==> config.mk <==
export PLATFORM = asap7
export DESIGN_NAME = seq_div_n32
export DESIGN_NICKNAME = d
export VERILOG_FILES = /design/src/rtl/seq_div_pkg.sv /design/src/rtl/seq_div_n32_div_step.sv /design/src/rtl/seq_div_n32.sv
export SDC_FILE = /design/constraint.sdc
export NUM_CORES = 1
export LEC_CHECK = 0
export BUFFER_PORTS_ARGS = -buffer_cell BUFx2_ASAP7_75t_R
export CAP_MARGIN = 15
export CORE_ASPECT_RATIO = 0.8
export CORE_MARGIN = 2
export CORE_UTILIZATION = 55
export CORNER = BC
export CTS_CLUSTER_SIZE = 10
export DETAILED_ROUTE_END_ITERATION = 12
export GPL_TIMING_DRIVEN = 0
export PLACE_DENSITY = 0.85
export SETUP_SLACK_MARGIN = 30.0
export SYNTH_ARGS = -nofsm -noshare
export SYNTH_HDL_FRONTEND = slang
export SYNTH_SLANG_ARGS = --single-unit
==> constraint.sdc <==
# times in ps, capacitances in fF
create_clock -name clk -period 373 [get_ports clk]
set_clock_uncertainty 5 [all_clocks]
set_input_delay 37.3 -clock clk [delete_from_list [all_inputs] [get_ports clk]]
set_output_delay 37.3 -clock clk [all_outputs]
set_load 2 [all_outputs]
==> src/rtl/seq_div_pkg.sv <==
// Shared definitions for the sequential restoring divider.
//   state_e    : controller states (IDLE, RUN, DONE)
//   DEFAULT_N  : default operand width (divisor/quotient/remainder)
//   cnt_width  : iteration counter width for a given N
package seq_div_pkg;

    localparam int unsigned DEFAULT_N = 32;

    typedef enum logic [1:0] {
        IDLE = 2'd0,
        RUN  = 2'd1,
        DONE = 2'd2
    } state_e;

    // Counter must hold N-1; never narrower than one bit.
    function automatic int unsigned cnt_width(input int unsigned n);
        return (n <= 1) ? 1 : $clog2(n);
    endfunction

endpackage

==> src/rtl/seq_div_n32_div_step.sv <==
// One restoring-division step: compare the shifted partial remainder against
// the divisor and subtract when it fits. This is the single N+1-bit cell that
// the sequencer reuses every cycle (a full-adder chain plus a mux in a netlist).
//   r        in  N+1  shifted partial remainder {rem, next dividend bit}
//   d        in  N    divisor
//   rem_next out N    partial remainder for the next step
//   q_bit    out 1    quotient bit decided by this step
module div_step #(
    parameter int unsigned N = 32
) (
    input  logic [N:0]   r,
    input  logic [N-1:0] d,
    output logic [N-1:0] rem_next,
    output logic         q_bit
);

    logic [N:0] diff;
    logic [N:0] mux_out;
    logic       unused_top;

    assign q_bit   = (r >= {1'b0, d});
    assign diff    = r - {1'b0, d};
    assign mux_out = q_bit ? diff : r;

    // rem < d is invariant, so the selected value always fits in N bits.
    assign rem_next   = mux_out[N-1:0];
    assign unused_top = mux_out[N];

endmodule

==> src/rtl/seq_div_n32.sv <==
// Sequential restoring divider: divides a 2N-bit dividend by an N-bit divisor,
// producing one quotient bit per clock (MSB first) over N cycles.
//   clk, rst   : clock (rising edge), synchronous active-high reset
//   start      : request; operands sampled on the accepting edge (IDLE/DONE)
//   dividend   : 2N-bit numerator
//   divisor    : N-bit denominator
//   busy       : high while iterating
//   done       : one-cycle pulse; results valid from this cycle
//   q_bit      : quotient bit decided this cycle, q_valid qualifies it
//   quotient   : final quotient (all ones on dbz/ovf)
//   remainder  : final remainder (dividend high half on dbz/ovf)
//   ovf        : dividend high half >= nonzero divisor (quotient would not fit)
//   dbz        : divisor was zero
module seq_div_n32
    import seq_div_pkg::*;
#(
    parameter int unsigned N     = DEFAULT_N,
    parameter int unsigned CNT_W = cnt_width(N)
) (
    input  logic             clk,
    input  logic             rst,
    input  logic             start,
    input  logic [2*N-1:0]   dividend,
    input  logic [N-1:0]     divisor,
    output logic             busy,
    output logic             done,
    output logic             q_bit,
    output logic             q_valid,
    output logic [N-1:0]     quotient,
    output logic [N-1:0]     remainder,
    output logic             ovf,
    output logic             dbz
);

    state_e             state;
    state_e             state_next;

    logic [N-1:0]       d_reg;
    logic [N-1:0]       rem_reg;
    logic [N-1:0]       lo_reg;
    logic [CNT_W-1:0]   cnt;
    logic [N-1:0]       quot_reg;
    logic               ovf_reg;
    logic               dbz_reg;

    logic [N-1:0]       div_hi;
    logic [N-1:0]       div_lo;
    logic               dbz_c;
    logic               ovf_c;
    logic               err_c;
    logic               accept_c;
    logic               last_c;

    logic [N:0]         step_r;
    logic [N-1:0]       step_rem;
    logic               step_q;

    // Operand split and error detection on the incoming request.
    assign div_hi   = dividend[2*N-1:N];
    assign div_lo   = dividend[N-1:0];
    assign dbz_c    = (divisor == '0);
    assign ovf_c    = !dbz_c && (div_hi >= divisor);
    assign err_c    = dbz_c || ovf_c;
    assign accept_c = start && (state != RUN);
    assign last_c   = (cnt == '0);

    // Bring down the next dividend bit into the partial remainder.
    assign step_r = {rem_reg, lo_reg[N-1]};

    div_step #(
        .N (N)
    ) u_step (
        .r        (step_r),
        .d        (d_reg),
        .rem_next (step_rem),
        .q_bit    (step_q)
    );

    // State register.
    always_ff @(posedge clk) begin
        if (rst) begin
            state <= IDLE;
        end else begin
            state <= state_next;
        end
    end

    // Next-state and status decode.
    always_comb begin
        state_next = state;
        busy       = 1'b0;
        done       = 1'b0;
        q_valid    = 1'b0;
        q_bit      = 1'b0;

        case (state)
            IDLE: begin
                if (start) begin
                    state_next = err_c ? DONE : RUN;
                end
            end
            RUN: begin
                busy    = 1'b1;
                q_valid = 1'b1;
                q_bit   = step_q;
                if (last_c) begin
                    state_next = DONE;
                end
            end
            DONE: begin
                done = 1'b1;
                if (start) begin
                    state_next = err_c ? DONE : RUN;
                end else begin
                    state_next = IDLE;
                end
            end
            default: begin
                state_next = IDLE;
            end
        endcase
    end

    // Datapath: load on accept, one restoring step per RUN cycle, hold otherwise.
    always_ff @(posedge clk) begin
        if (rst) begin
            d_reg    <= '0;
            rem_reg  <= '0;
            lo_reg   <= '0;
            cnt      <= '0;
            quot_reg <= '0;
            ovf_reg  <= 1'b0;
            dbz_reg  <= 1'b0;
        end else if (accept_c) begin
            d_reg    <= divisor;
            rem_reg  <= div_hi;
            lo_reg   <= div_lo;
            cnt      <= CNT_W'(N - 1);
            quot_reg <= err_c ? '1 : '0;
            dbz_reg  <= dbz_c;
            ovf_reg  <= ovf_c;
        end else if (state == RUN) begin
            rem_reg  <= step_rem;
            lo_reg   <= {lo_reg[N-2:0], 1'b0};
            quot_reg <= {quot_reg[N-2:0], step_q};
            cnt      <= cnt - CNT_W'(1);
        end
    end

    assign quotient  = quot_reg;
    assign remainder = rem_reg;
    assign ovf       = ovf_reg;
    assign dbz       = dbz_reg;

endmodule
# --- Yosys cells after proc, flatten, opt, wreduce, memory -nomap -nowiden ---
# Index checks and enable logic that the tools add are counted.
op_classes:
  addsub: 2
  n_lt_le_gt_ge: 2
  eq_ne: 5
  mux: 18
  reduce_logical: 9
ops:
  columns: ["operator", "count"]
  rows:
  - ["2-to-1 mux 32 bit", 8]
  - [">= comparator 33 x 32 -> 1 bit", 1]
  - [">= comparator 32 bit", 1]
  - ["logical NOT 32 bit", 1]
  - ["subtractor 32 bit", 1]
  - ["2-to-1 mux 5 bit", 2]
  - ["2-to-1 mux 2 bit", 4]
  - ["one-hot mux 2 bit (3 select lines)", 1]
  - ["logical NOT 5 bit", 1]
  - ["subtractor 5 x 1 -> 5 bit (second input constant)", 1]
  - ["!= test 2 bit (second input constant)", 2]
  - ["2-to-1 mux 1 bit", 3]
  - ["== test 2 x 1 -> 1 bit (second input constant)", 1]
  - ["== test 2 bit (second input constant)", 1]
  - ["logical AND 1 bit", 2]
  - ["logical NOT 2 bit", 1]
  - ["!= test 2 x 1 -> 1 bit (second input constant)", 1]
  - ["AND reduction 2 bit", 1]
  - ["nonzero test 2 bit", 1]
  - ["logical NOT 1 bit", 1]
  - ["logical OR 1 bit", 1]
word_totals:
  regBits: 137
  in_bits: 99
  out_inout_bits: 70
  elab_cells: 44

# --- Logic depth before layout (Yosys ltp) ---
# Gate-level depths: netlist (run 1).
depth:
  depth_word: 7
  mapped_depth: 12
  depth_no_buf: 11

# --- Hierarchy ---
# Synthesis (run 1) repeated with hierarchy kept, for this count alone.
hier_totals:
  cells_unflattened: 1264
  area_unflattened_um2: 151.982
by_module_without_submodules:
  columns: ["mod", "instances", "cells_each", "area_per_inst_um2", "seq_area_each_um2"]
  rows:
  - ["seq_div_n32", 1, 818, 104.116, 39.949]
  - ["div_step", 1, 446, 47.866, 0.000]

# --- Worst setup path after synthesis (run 1) ---
# No wires, ideal clock.
synth_timing:
  path_type: "reg-to-reg"
  from: "register d_reg[0]"
  to: "register rem_reg[28] (netlist: remainder[28])"
  setup_time_ps: 15.0
  arrival_ps: 267.4
  required_ps: 353.0
  setup_slack_ps: 85.6
  stages_incl_launch_ff: 12
  n_path_buf: 0
  period_less_slack_ps: 287.4
  path_cell_list: "DFFHQNx1 -> INVx1 -> AND2x2 -> FAx1 -> MAJx2 -> OA211x2 -> OR3x1 -> AO221x1 -> AO21x1 -> AO221x1 -> XOR2x2 -> AO21x2"
synth_between:
  elab_chain_len: 4
  elab_cells_between_ends: 5
  cone_classes: "add/sub (1); order compare (1); mux (3)"
synth_lines:
  columns: ["element", "line", "source"]
  rows:
  - ["start: declaration", "seq_div_n32.sv:38", "logic [N-1:0] d_reg;"]
  - ["start signal: assignment", "seq_div_n32.sv:135", "d_reg <= divisor;"]
  - ["subtractor 32 bit / >= comparator 33 x 32 -> 1 bit (equally long branches)", "seq_div_n32_div_step.sv:22, seq_div_n32_div_step.sv:21", null]
  - ["2-to-1 mux 32 bit (*)", "seq_div_n32_div_step.sv:23", "assign mux_out = q_bit ? diff : r;"]
  - ["2-to-1 mux 32 bit (*)", "seq_div_n32.sv:142", "end else if (state == RUN) begin"]
  - ["2-to-1 mux 32 bit (*)", "seq_div_n32.sv:134", "end else if (accept_c) begin"]
  - ["end signal: assignment", "seq_div_n32.sv:136", "rem_reg <= div_hi;"]
  - ["end signal: assignment", "seq_div_n32.sv:143", "rem_reg <= step_rem;"]
  - ["end: declaration", "seq_div_n32.sv:39", "logic [N-1:0] rem_reg;"]
# Every way passes the cells marked *; elsewhere a longest branch is shown, timed or not. The select of a mux whose other input is x is not followed.
# A chain may end at the register's enable or synchronous reset.

# --- Worst setup path in the final report (run 1) ---
layout_timing:
  from: "register rem_reg[12] (netlist: remainder[12])"
  to: "output q_bit"
layout_between:
  elab_chain_len: 2
layout_lines:
  columns: ["element", "line", "source"]
  rows:
  - [">= comparator 33 x 32 -> 1 bit", "seq_div_n32_div_step.sv:21", "assign q_bit = (r >= {1'b0, d});"]
  - ["2-to-1 mux 1 bit", "seq_div_n32.sv:96", "case (state)"]
  - ["end: declaration", "seq_div_n32.sv:27", "output logic q_bit,"]
# No other way between the ends.

==> results.py, run 1 <==
metrics = {
    "synth": {
        "synth_cell_types": 46,
        "yosysWarnings": 1,
        "syn-num-nets": 1244,
        "async_reset_ff_share_pct": 0,
        "netlist_instances": 1144,
        "seq_area_frac_synth_pct": 27.7,
        "yosys_most_used_dff": "DFFHQNx1",
        "syn_area_per_cell_um2": 0.126,
        "syn_area_um2": 144,
        "synth_seq_cells": 137,
    },
    "cells_and_area": {
        "fin_util_pct": 68.4,
        "syn_to_final_growth_pct": 22.3,
        "stdcell_area_um2": 177,
        "antenna_cells": 0,
        "filler_cell_count": 1240,
        "drive_above_1_share_pct": 55.8,
        "final_cell_mix": "BUFx2 (276), DFFHQNx1 (121), OA211x2 (119), INVx1 (119), AND2x2 (96)",
        "layout_commonest_cell": "BUFx2",
        "fin_nets": 1543,
    },
    "timing": {
        "hold_violations": 0,
        "fin_crit_sh_pct": 94.7,
        "fmax_mhz": 2830,
        "worst_slack_ps": 19.8,
        "period_needed_ps": 353,
        "setup_viol": 0,
        "rsz0062_at_grt": "yes",
        "max_slew.worst_pin.slew_ps": 56.7,
        "finalMaxSlewViolations": 0,
        "max-slew-margin-rel_pct": 82.3,
        "tns_ps": 0,
    },
    "placement": {
        "io_buffer_count": 167,
        "hpwl_um": 3160,
        "place_area_um2": 160,
        "pre_cts_ws_ps": 54.1,
        "gp_congestion": 0.620,
    },
    "clock_tree": {
        "cts_buffer_depth": 2,
        "clk_pin_slew_ps": 13,
        "cts_buffers": 17,
        "cts_htree_levels": 4,
        "cts_tree": "built",
        "clk_latency_ps": 64,
        "clock-root-buffer": "BUFx4",
        "clkSinkCount": 137,
    },
    "run_status": {
        "status": "complete, no violations",
    },
    "pwr": {
        "p_total_mw": 2.63,
        "p_leak_nw": 116,
        "powerDensity_nw_per_um2": 14900,
        "irDropWorstVdd_uv": 5050,
    },
    "flow_run": {
        "drv_cap": 0,
    },
    "drt": {
        "antenna_left": 0,
        "drt_first_pass_iters": 4,
        "vias": 13000,
        "drt-initial-drc-count": 403,
        "vias_per_cell": 8.35,
        "drc": 0,
        "routed_wl_um": 4360,
        "post_drt_wl_per_cell_um": 2.79,
    },
    "floorplan": {
        "initial_core_util_pct": 55.9,
        "die_height_um": 18.5,
        "fp.dieW_um": 22.1,
        "rows": 53,
        "coreArea_um2": 258,
        "io_pins": 169,
        "dieArea_um2": 409,
    },
    "grt": {
        "grt-ovfl-total": 0,
        "grt_start_max_net_pins": 17,
        "grt_pass1_wl_um": 6410,
        "grt.total_usage_pct": 12.3,
        "first_global_vias": 11500,
    },
    "worst_setup_path": {
        "startpoint_type": "flip-flop",
        "worstPathMaxFanout": 4,
        "crit_type": "reg -> out",
        "crit_arrival_ps": 311,
        "crit_required_ps": 331,
        "critPathCaptureType": "output pin",
        "worstRegToRegCells": 12,
    },
    "hold_path": {
        "hp-class": "in -> reg",
        "holdPathStages": 3,
    },
}
[cells by family after synthesis]
family	synth area share, %
AOI/OAI and AO/OA	34.0
xor gates and xnor gates	8.27
adders and majority gates	1.78
buffers and inverters	8.24
DFF	27.7
and+or+nand+nor	20.0
[timing repair]
action / CTS / global route
setup endpoints to repair: 1 / 1
endpoints found under the hold margin: 50 / 0
setup buffers: 54 / 9
cloned: 0 / 0
pin swaps: 17 / 12
hold buffers: 50 / 0
gates resized for setup: 27 / 4
[layout make-up]
type                            count  area (µm²)  area share (%)
Multi-Input combinational cell    807        92.7            52.5
Buffer                             72        6.25            3.54
Inverter                          128        5.74            3.25
Clock buffer                       25        6.09            3.45
Tap cell                          106        3.09            1.75
Timing Repair Buffer              280        21.5            12.2
Clock inverter                      6        1.04           0.586
Sequential cell                   137        40.2            22.8
[worst max-delay path, stage by stage, from the launching register on]
cell and delay [ps]:
DFFHQNx2 47, XNOR2x2 33, AND2x4 17, AND2x4 13, OA211x2 28, OR3x1 21
AO221x1 25, BUFx6f 15, OR2x6 18, AND2x4 15, BUFx6f 13
[synthesized netlist by cell type, types with 4 or more instances]
library cell    n  area share [%]
OR3x1          28             1.7
OA211x2       119             9.6
AO32x1         16             1.3
NOR2x1          8            0.48
OA21x2         52             3.7
AND4x1         11            0.78
INVx2           5            0.20
DFFHQNx1      137              28
OA22x2          5            0.50
XNOR2x2        61             6.8
BUFx2          59             3.0
AND2x2         98             5.9
AND2x4          5            0.50
MAJx2          18             1.6
OR4x1          11            0.78
AOI21x1         8            0.65
OR5x1           5            0.40
OAI22x1        32             3.2
AO22x1         16             1.5
AO21x1         70             4.2
AO221x1        14             1.4
NAND3x1         4            0.44
OR2x2          21             1.3
XNOR2x1         5            0.61
AOI211x1       45             5.5
OAI21x1         8            0.65
INVx1         123             3.7
XOR2x2          8            0.89
AND3x1         31             1.9
BUFx6f          6            0.61
AO21x2          4            0.28
AOI221x1        4            0.57
NAND2x1        86             5.2
[routing by layer]
layer / wire length, µm / global-route usage [%] / part of all wire [%]
M3: 2030 / 24.0 / 46
M2: 1420 / 27.8 / 32
M4: 735 / 5.25 / 17
M5: 178 / 3.03 / 4.1
M6: 4 / 0 / 0.092
M7: 0 / 0 / 0
[metrics by stage]
stage                     hold slack [ps]  instances
after floorplan                      29.4       1144
after global placement               31.1       1417
after detailed placement             30.9       1417
after CTS                           0.225       1552
after global routing                0.524       1561
final                                1.62       1561
[where the power goes]
group	switching, mW	leakage [nW]	internal (mW)	total (mW)
sequential	0.0616	22.7	0.645	0.706
clock	0.262	6.49	0.483	0.745
combinational	0.547	87.3	0.634	1.18
total	0.871	116	1.76	2.63
[worst paths after layout]
check,startpoint,to,slack [ps]
worst max-delay path,remainder[12],q_bit,20
worst min register to register,quotient[0],quotient[1],29
worst max register to register,remainder[8],remainder[19],54
worst min-delay path,dividend[0],lo_reg[0],2
No activity file was read; power rests on OpenSTA's default activity.
==> run 2, diff against run 1 <==
- GPL_TIMING_DRIVEN: 0 -> not set
==> run 2 against run 1 <==
  * Core utilization down 1.8 points
  * Non-clock buffer count down 50
  * Via count down 5.5%
  * Sequential cell count unchanged
==> results.py, run 2 (synthesis gave the netlist of run 1 again) <==
metrics = {
    "pwr": {
        "powerDensity_nw_per_um2": 14500,
        "irDropWorstVdd_uv": 5180,
        "p_leak_nw": 113,
    },
    "worst_setup_path": {
        "crit_path_start": "remainder[14]",
        "crit_required_ps": 331,
        "r2r_slack_ps": 52,
        "r2r-start": "remainder[14]",
        "crit_arrival_ps": 298,
        "critPathCaptureType": "output pin",
        "worstPathMaxFanout": 4,
        "worstReg2RegEnd": "remainder[8]",
        "worstRegToRegCells": 11,
        "startpoint_type": "flip-flop",
        "crit_type": "reg -> out",
    },
    "floorplan": {
        "initial_core_util_pct": 55.9,
        "rows": 53,
        "dieArea_um2": 409,
        "coreArea_um2": 258,
        "die_height_um": 18.5,
        "io_pins": 169,
        "fp.dieW_um": 22.1,
    },
    "clock_tree": {
        "cts_tree": "built",
        "clk_latency_ps": 64,
        "cts_buffers": 17,
        "cts_buffer_depth": 2,
        "clock-root-buffer": "BUFx4",
        "clkSinkCount": 137,
        "clk_pin_slew_ps": 15,
        "cts_htree_levels": 4,
    },
    "drt": {
        "routed_wl_um": 3910,
        "vias_per_cell": 8.15,
        "post_drt_wl_per_cell_um": 2.59,
        "drt-initial-drc-count": 324,
        "drc": 0,
        "drt_first_pass_iters": 4,
        "vias": 12300,
        "antenna_left": 0,
    },
    "timing": {
        "max_slew.worst_pin.slew_ps": 190,
        "fmax_mhz": 2940,
        "fin_crit_sh_pct": 91.3,
        "rsz0062_at_grt": "yes",
        "tns_ps": 0,
        "holdWs_ps": 2.13,
        "max-slew-margin-rel_pct": 40.7,
        "hold_violations": 0,
        "period_needed_ps": 341,
        "finalMaxSlewViolations": 0,
        "setup_viol": 0,
    },
    "grt": {
        "first_global_vias": 11000,
        "grt_start_max_net_pins": 110,
        "grt_pass1_wl_um": 5960,
        "grt.total_usage_pct": 11.2,
        "grt-ovfl-total": 0,
    },
    "cells_and_area": {
        "syn_to_final_growth_pct": 19.1,
        "drive_above_1_share_pct": 54.4,
        "antenna_cells": 0,
        "regArea_um2": 40.2,
        "fin_nets": 1493,
        "layout_commonest_cell": "BUFx2",
        "final_cell_mix": "BUFx2 (220), INVx1 (121), OA211x2 (119)",
        "multiInputGateArea_um2": 92.6,
        "filler_cell_count": 1254,
    },
    "placement": {
        "hpwl_um": 2760,
        "io_buffer_count": 168,
        "gp_congestion": 0.604,
    },
    "hold_path": {
        "hold_start": "dividend[41]",
        "holdPathEnd": "remainder[9]",
        "holdPathStages": 4,
        "hp-class": "in -> reg",
    },
    "run_status": {
        "status": "complete, no violations",
    },
    "flow_run": {
        "drv_cap": 0,
    },
}
run 2: cell count changes in the layout (fill, tap and decap cells not counted), moves of 3 or more:
cell	before	now
BUFx2	276	220
BUFx3	64	78
INVx8	0	6
BUFx6f	9	4
DFFHQNx1	121	117
DFFHQNx2	16	20
BUFx24	5	2
run 2: metrics by stage:
stage | total power, mW | std cells | setup WS (ps) | utilization, % | instance area [µm²]
after floorplan | 1.61 | 1144 | 85.6 | - | 144
after global placement | 1.74 | 1360 | 49.9 | 60.0 | 155
after detailed placement | 1.74 | 1360 | 46.4 | 60.0 | 155
after CTS | 2.47 | 1506 | 30.8 | 66.4 | 171
after global routing | 2.55 | 1512 | 24.2 | 66.6 | 172
final | 2.49 | 1512 | 32.4 | 66.6 | 172
run 2: metal layers:
| layer | vias up | global-route usage [%] | routed length, µm | share of wire [%] |
|---|---|---|---|---|
| M3 | 1079 | 22.0 | 1850 | 47 |
| M6 | 0 | 0 | 0 | 0 |
| M5 | 2 | 3.12 | 168 | 4.3 |
| M1 | 4577 | - | - | - |
| M4 | 178 | 3.87 | 548 | 14 |
| M7 | - | 0 | 0 | 0 |
| M2 | 6483 | 25.8 | 1340 | 34 |
run 2: worst max-delay path, cell delays in order (launching register included):
cell      delay, ps
DFFHQNx2         52
XNOR2x1          26
AND2x4           19
AND2x4           15
OA211x2          28
OR3x1            20
AO221x2          27
OR2x6            20
AND2x4           14
BUFx6f           13
run 2: area by class of cell:
type	count	area share, %
Tap cell	106	1.80
Timing Repair Buffer	302	13.6
Sequential cell	137	23.4
Clock inverter	12	1.40
Inverter	128	3.32
Clock buffer	20	2.60
Multi-Input combinational cell	807	53.8
run 2: worst max-delay path by stage:
stage | end | slack, ps | depth (start not counted)
floorplan | remainder[28] | 86 | 11
global placement | q_bit | 50 | 9
detailed placement | q_bit | 46 | 9
CTS | q_bit | 31 | 9
global route | q_bit | 24 | 9
finish | q_bit | 32 | 9
run 2: power by group:
| part | internal (mW) | switching, mW | leakage (nW) |
|---|---|---|---|
| combinational | 0.595 | 0.520 | 84.1 |
| clock | 0.376 | 0.298 | 5.71 |
| sequential | 0.644 | 0.0583 | 22.9 |
| total | 1.62 | 0.876 | 113 |
run 2: repair_timing:
action	in CTS	in global routing
hold buffers	53	0
pin swaps	12	7
endpoints found under the hold margin	56	0
setup buffers	61	6
setup endpoints to repair	1	1
gates resized for setup	26	1
==> run 3, diff against run 2 <==
- BUFFER_PORTS_ARGS: -buffer_cell BUFx2_ASAP7_75t_R -> not set
- DONT_BUFFER_PORTS: not set -> 1
- PLACE_DENSITY: 0.85 -> 0.82
- clock period: 373 -> 300 ps (I/O delays scaled with it)
==> run 3 against run 2 <==
  * The run now ends with negative setup slack unresolved
  * Routed wire length rose by 9.7%
  * Sequential cell count unchanged
  * Count of clock-buffer cells in the layout increased by 3
  * Total power rose by 31%
  * Sequential power is 24% higher
  * Setup slack lost 56 ps
  * Worst hold slack better by 1.1 ps
  * Sequential share of layout area decreased by 1.2 points
  * Non-clock buffer count is 79 higher
  * Critical path depth decreased by 1
  * Largest power group unchanged
==> results.py, run 3 (synthesis gave the netlist of run 1 again) <==
metrics = {
    "drt": {
        "post_drt_wl_per_cell_um": 2.70,
        "vias": 13100,
        "drt-initial-drc-count": 400,
        "vias_per_cell": 8.26,
        "drt_first_pass_iters": 4,
        "antenna_left": 0,
        "routed_wl_um": 4290,
        "drc": 0,
    },
    "worst_setup_path": {
        "r2r-start": "d_reg[13]",
        "crit_type": "reg -> out",
        "crit_arrival_ps": 289,
        "worstPathMaxFanout": 6,
        "critPathCaptureType": "output pin",
        "crit_required_ps": 265,
        "r2r_slack_ps": -7,
        "startpoint_type": "flip-flop",
        "worstReg2RegEnd": "remainder[0]",
        "worstRegToRegCells": 12,
    },
    "pwr": {
        "p_leak_nw": 121,
        "comb_power_share_pct": 47.6,
        "pwr-share-clk_pct": 25.8,
        "p_sw_mw": 1.10,
        "swShare_pct": 33.6,
        "powerDensity_nw_per_um2": 18200,
        "intPower_mw": 2.17,
        "irDropWorstVdd_uv": 7000,
        "seq_power_share_pct": 26.5,
        "p_total_mw": 3.27,
    },
    "flow_run": {
        "drv_cap": 0,
    },
    "clock_tree": {
        "cts_buffer_depth": 2,
        "cts_tree": "built",
        "clk_latency_ps": 64,
        "clock-root-buffer": "BUFx4",
        "clkSinkCount": 137,
        "cts_buffers": 17,
        "cts_htree_levels": 4,
        "clk_pin_slew_ps": 13,
    },
    "floorplan": {
        "rows": 53,
        "fp.dieW_um": 22.1,
        "dieArea_um2": 409,
        "coreArea_um2": 258,
        "die_height_um": 18.5,
        "initial_core_util_pct": 55.9,
        "io_pins": 169,
    },
    "hold_path": {
        "hold_start": "dividend[59]",
        "holdPathEnd": "remainder[27]",
        "hp-class": "in -> reg",
        "holdPathStages": 4,
    },
    "cells_and_area": {
        "layout_commonest_cell": "BUFx2",
        "syn_to_final_growth_pct": 24.9,
        "antenna_cells": 0,
        "drive_above_1_share_pct": 56.4,
        "final_cell_mix": "BUFx2 (235), DFFHQNx1 (131), BUFx3 (126)",
        "fin_nets": 1572,
    },
    "timing": {
        "hold_violations": 0,
        "max_slew.worst_pin.slew_ps": 267,
        "period_needed_ps": 324,
        "fin_crit_sh_pct": 108,
        "max-slew-margin-rel_pct": 16.6,
        "finalMaxSlewViolations": 0,
        "holdWs_ps": 3.22,
        "rsz0062_at_grt": "yes",
        "worst_slack_ps": -23.6,
        "tns_ps": -60.1,
        "fmax_mhz": 3090,
        "setup_viol": 15,
    },
    "placement": {
        "io_buffer_count": 0,
        "hpwl_um": 2780,
        "gp_congestion": 0.629,
    },
    "grt": {
        "use_m3_pct": 23.9,
        "grt.total_usage_pct": 12.0,
        "use_m2_pct": 26.5,
        "m4_usage_pct": 4.82,
        "top_usage_layer": "M2",
        "grt-ovfl-total": 0,
        "grt_pass1_wl_um": 6350,
        "grt_start_max_net_pins": 106,
        "first_global_vias": 11700,
    },
    "run_status": {
        "status": "finished with violations",
        "violations": "negative setup slack",
    },
}
## run 3: timing repair
| item | in CTS | in global routing |
|---|---|---|
| hold buffers | 232 | 2 |
| endpoints found under the setup margin | 34 | 35 |
| endpoints found under the hold margin | 95 | 2 |
| gates cloned | 3 | 0 |
| gates resized for setup | 18 | 21 |
| pin swaps | 29 | 46 |
| setup buffers | 40 | 20 |
## run 3: worst max-delay path, cell delays in order, from the launching register on
cell and delay (ps):
DFFHQNx1 48, XNOR2x2 30, AND2x4 16, AND3x1 22
AND3x1 24, AO221x1 25, AO21x2 19, OR2x6 17
AND2x4 20
## run 3: area by class of cell
cell class / instances / area (µm²)
Multi-Input combinational cell: 807 / 93.1
Fill cell: 1036 / 77.8
Sequential cell: 137 / 40.0
Timing Repair Buffer: 381 / 31.4
Inverter: 128 / 5.73
Clock buffer: 23 / 5.10
Tap cell: 106 / 3.09
Clock inverter: 9 / 1.87
## run 3: worst max-delay path by stage
stage | from | end | slack (ps) | cells past startpoint
finish | d_reg[8] | q_bit | -24 | 8
global route | d_reg[16] | q_bit | -29 | 8
CTS | remainder[22] | q_bit | -20 | 8
detailed placement | d_reg[0] | remainder[28] | 3 | 11
global placement | d_reg[0] | remainder[28] | 8 | 11
floorplan | d_reg[0] | remainder[28] | 17 | 11
## run 3: metrics by stage
stage	area, µm²	utilization (%)	std cells	worst slack [ps]
finish	180	69.9	1591	-23.6
global placement	149	57.9	1262	8.17
CTS	177	68.7	1569	-20.1
floorplan	145	-	1144	16.8
global route	180	69.9	1591	-29.1
detailed placement	149	57.9	1262	3.40
## run 3: power by group through the flow
stage	Sequential, mW	Combinational [mW]	Clock [mW]
5_1_grt	0.872	1.60	0.871
4_1_cts	0.866	1.46	0.847
3_5_place_dp	0.890	1.26	0
2_1_floorplan	0.892	1.13	0
3_3_place_gp	0.889	1.25	0
6_report	0.869	1.56	0.846
## run 3: metal layers
layer | part of all wire [%] | routed length, µm
M2 | 32 | 1370
M3 | 47 | 2030
M4 | 16 | 684
M5 | 4.8 | 206
M6 | 0.023 | 1
M7 | 0 | 0
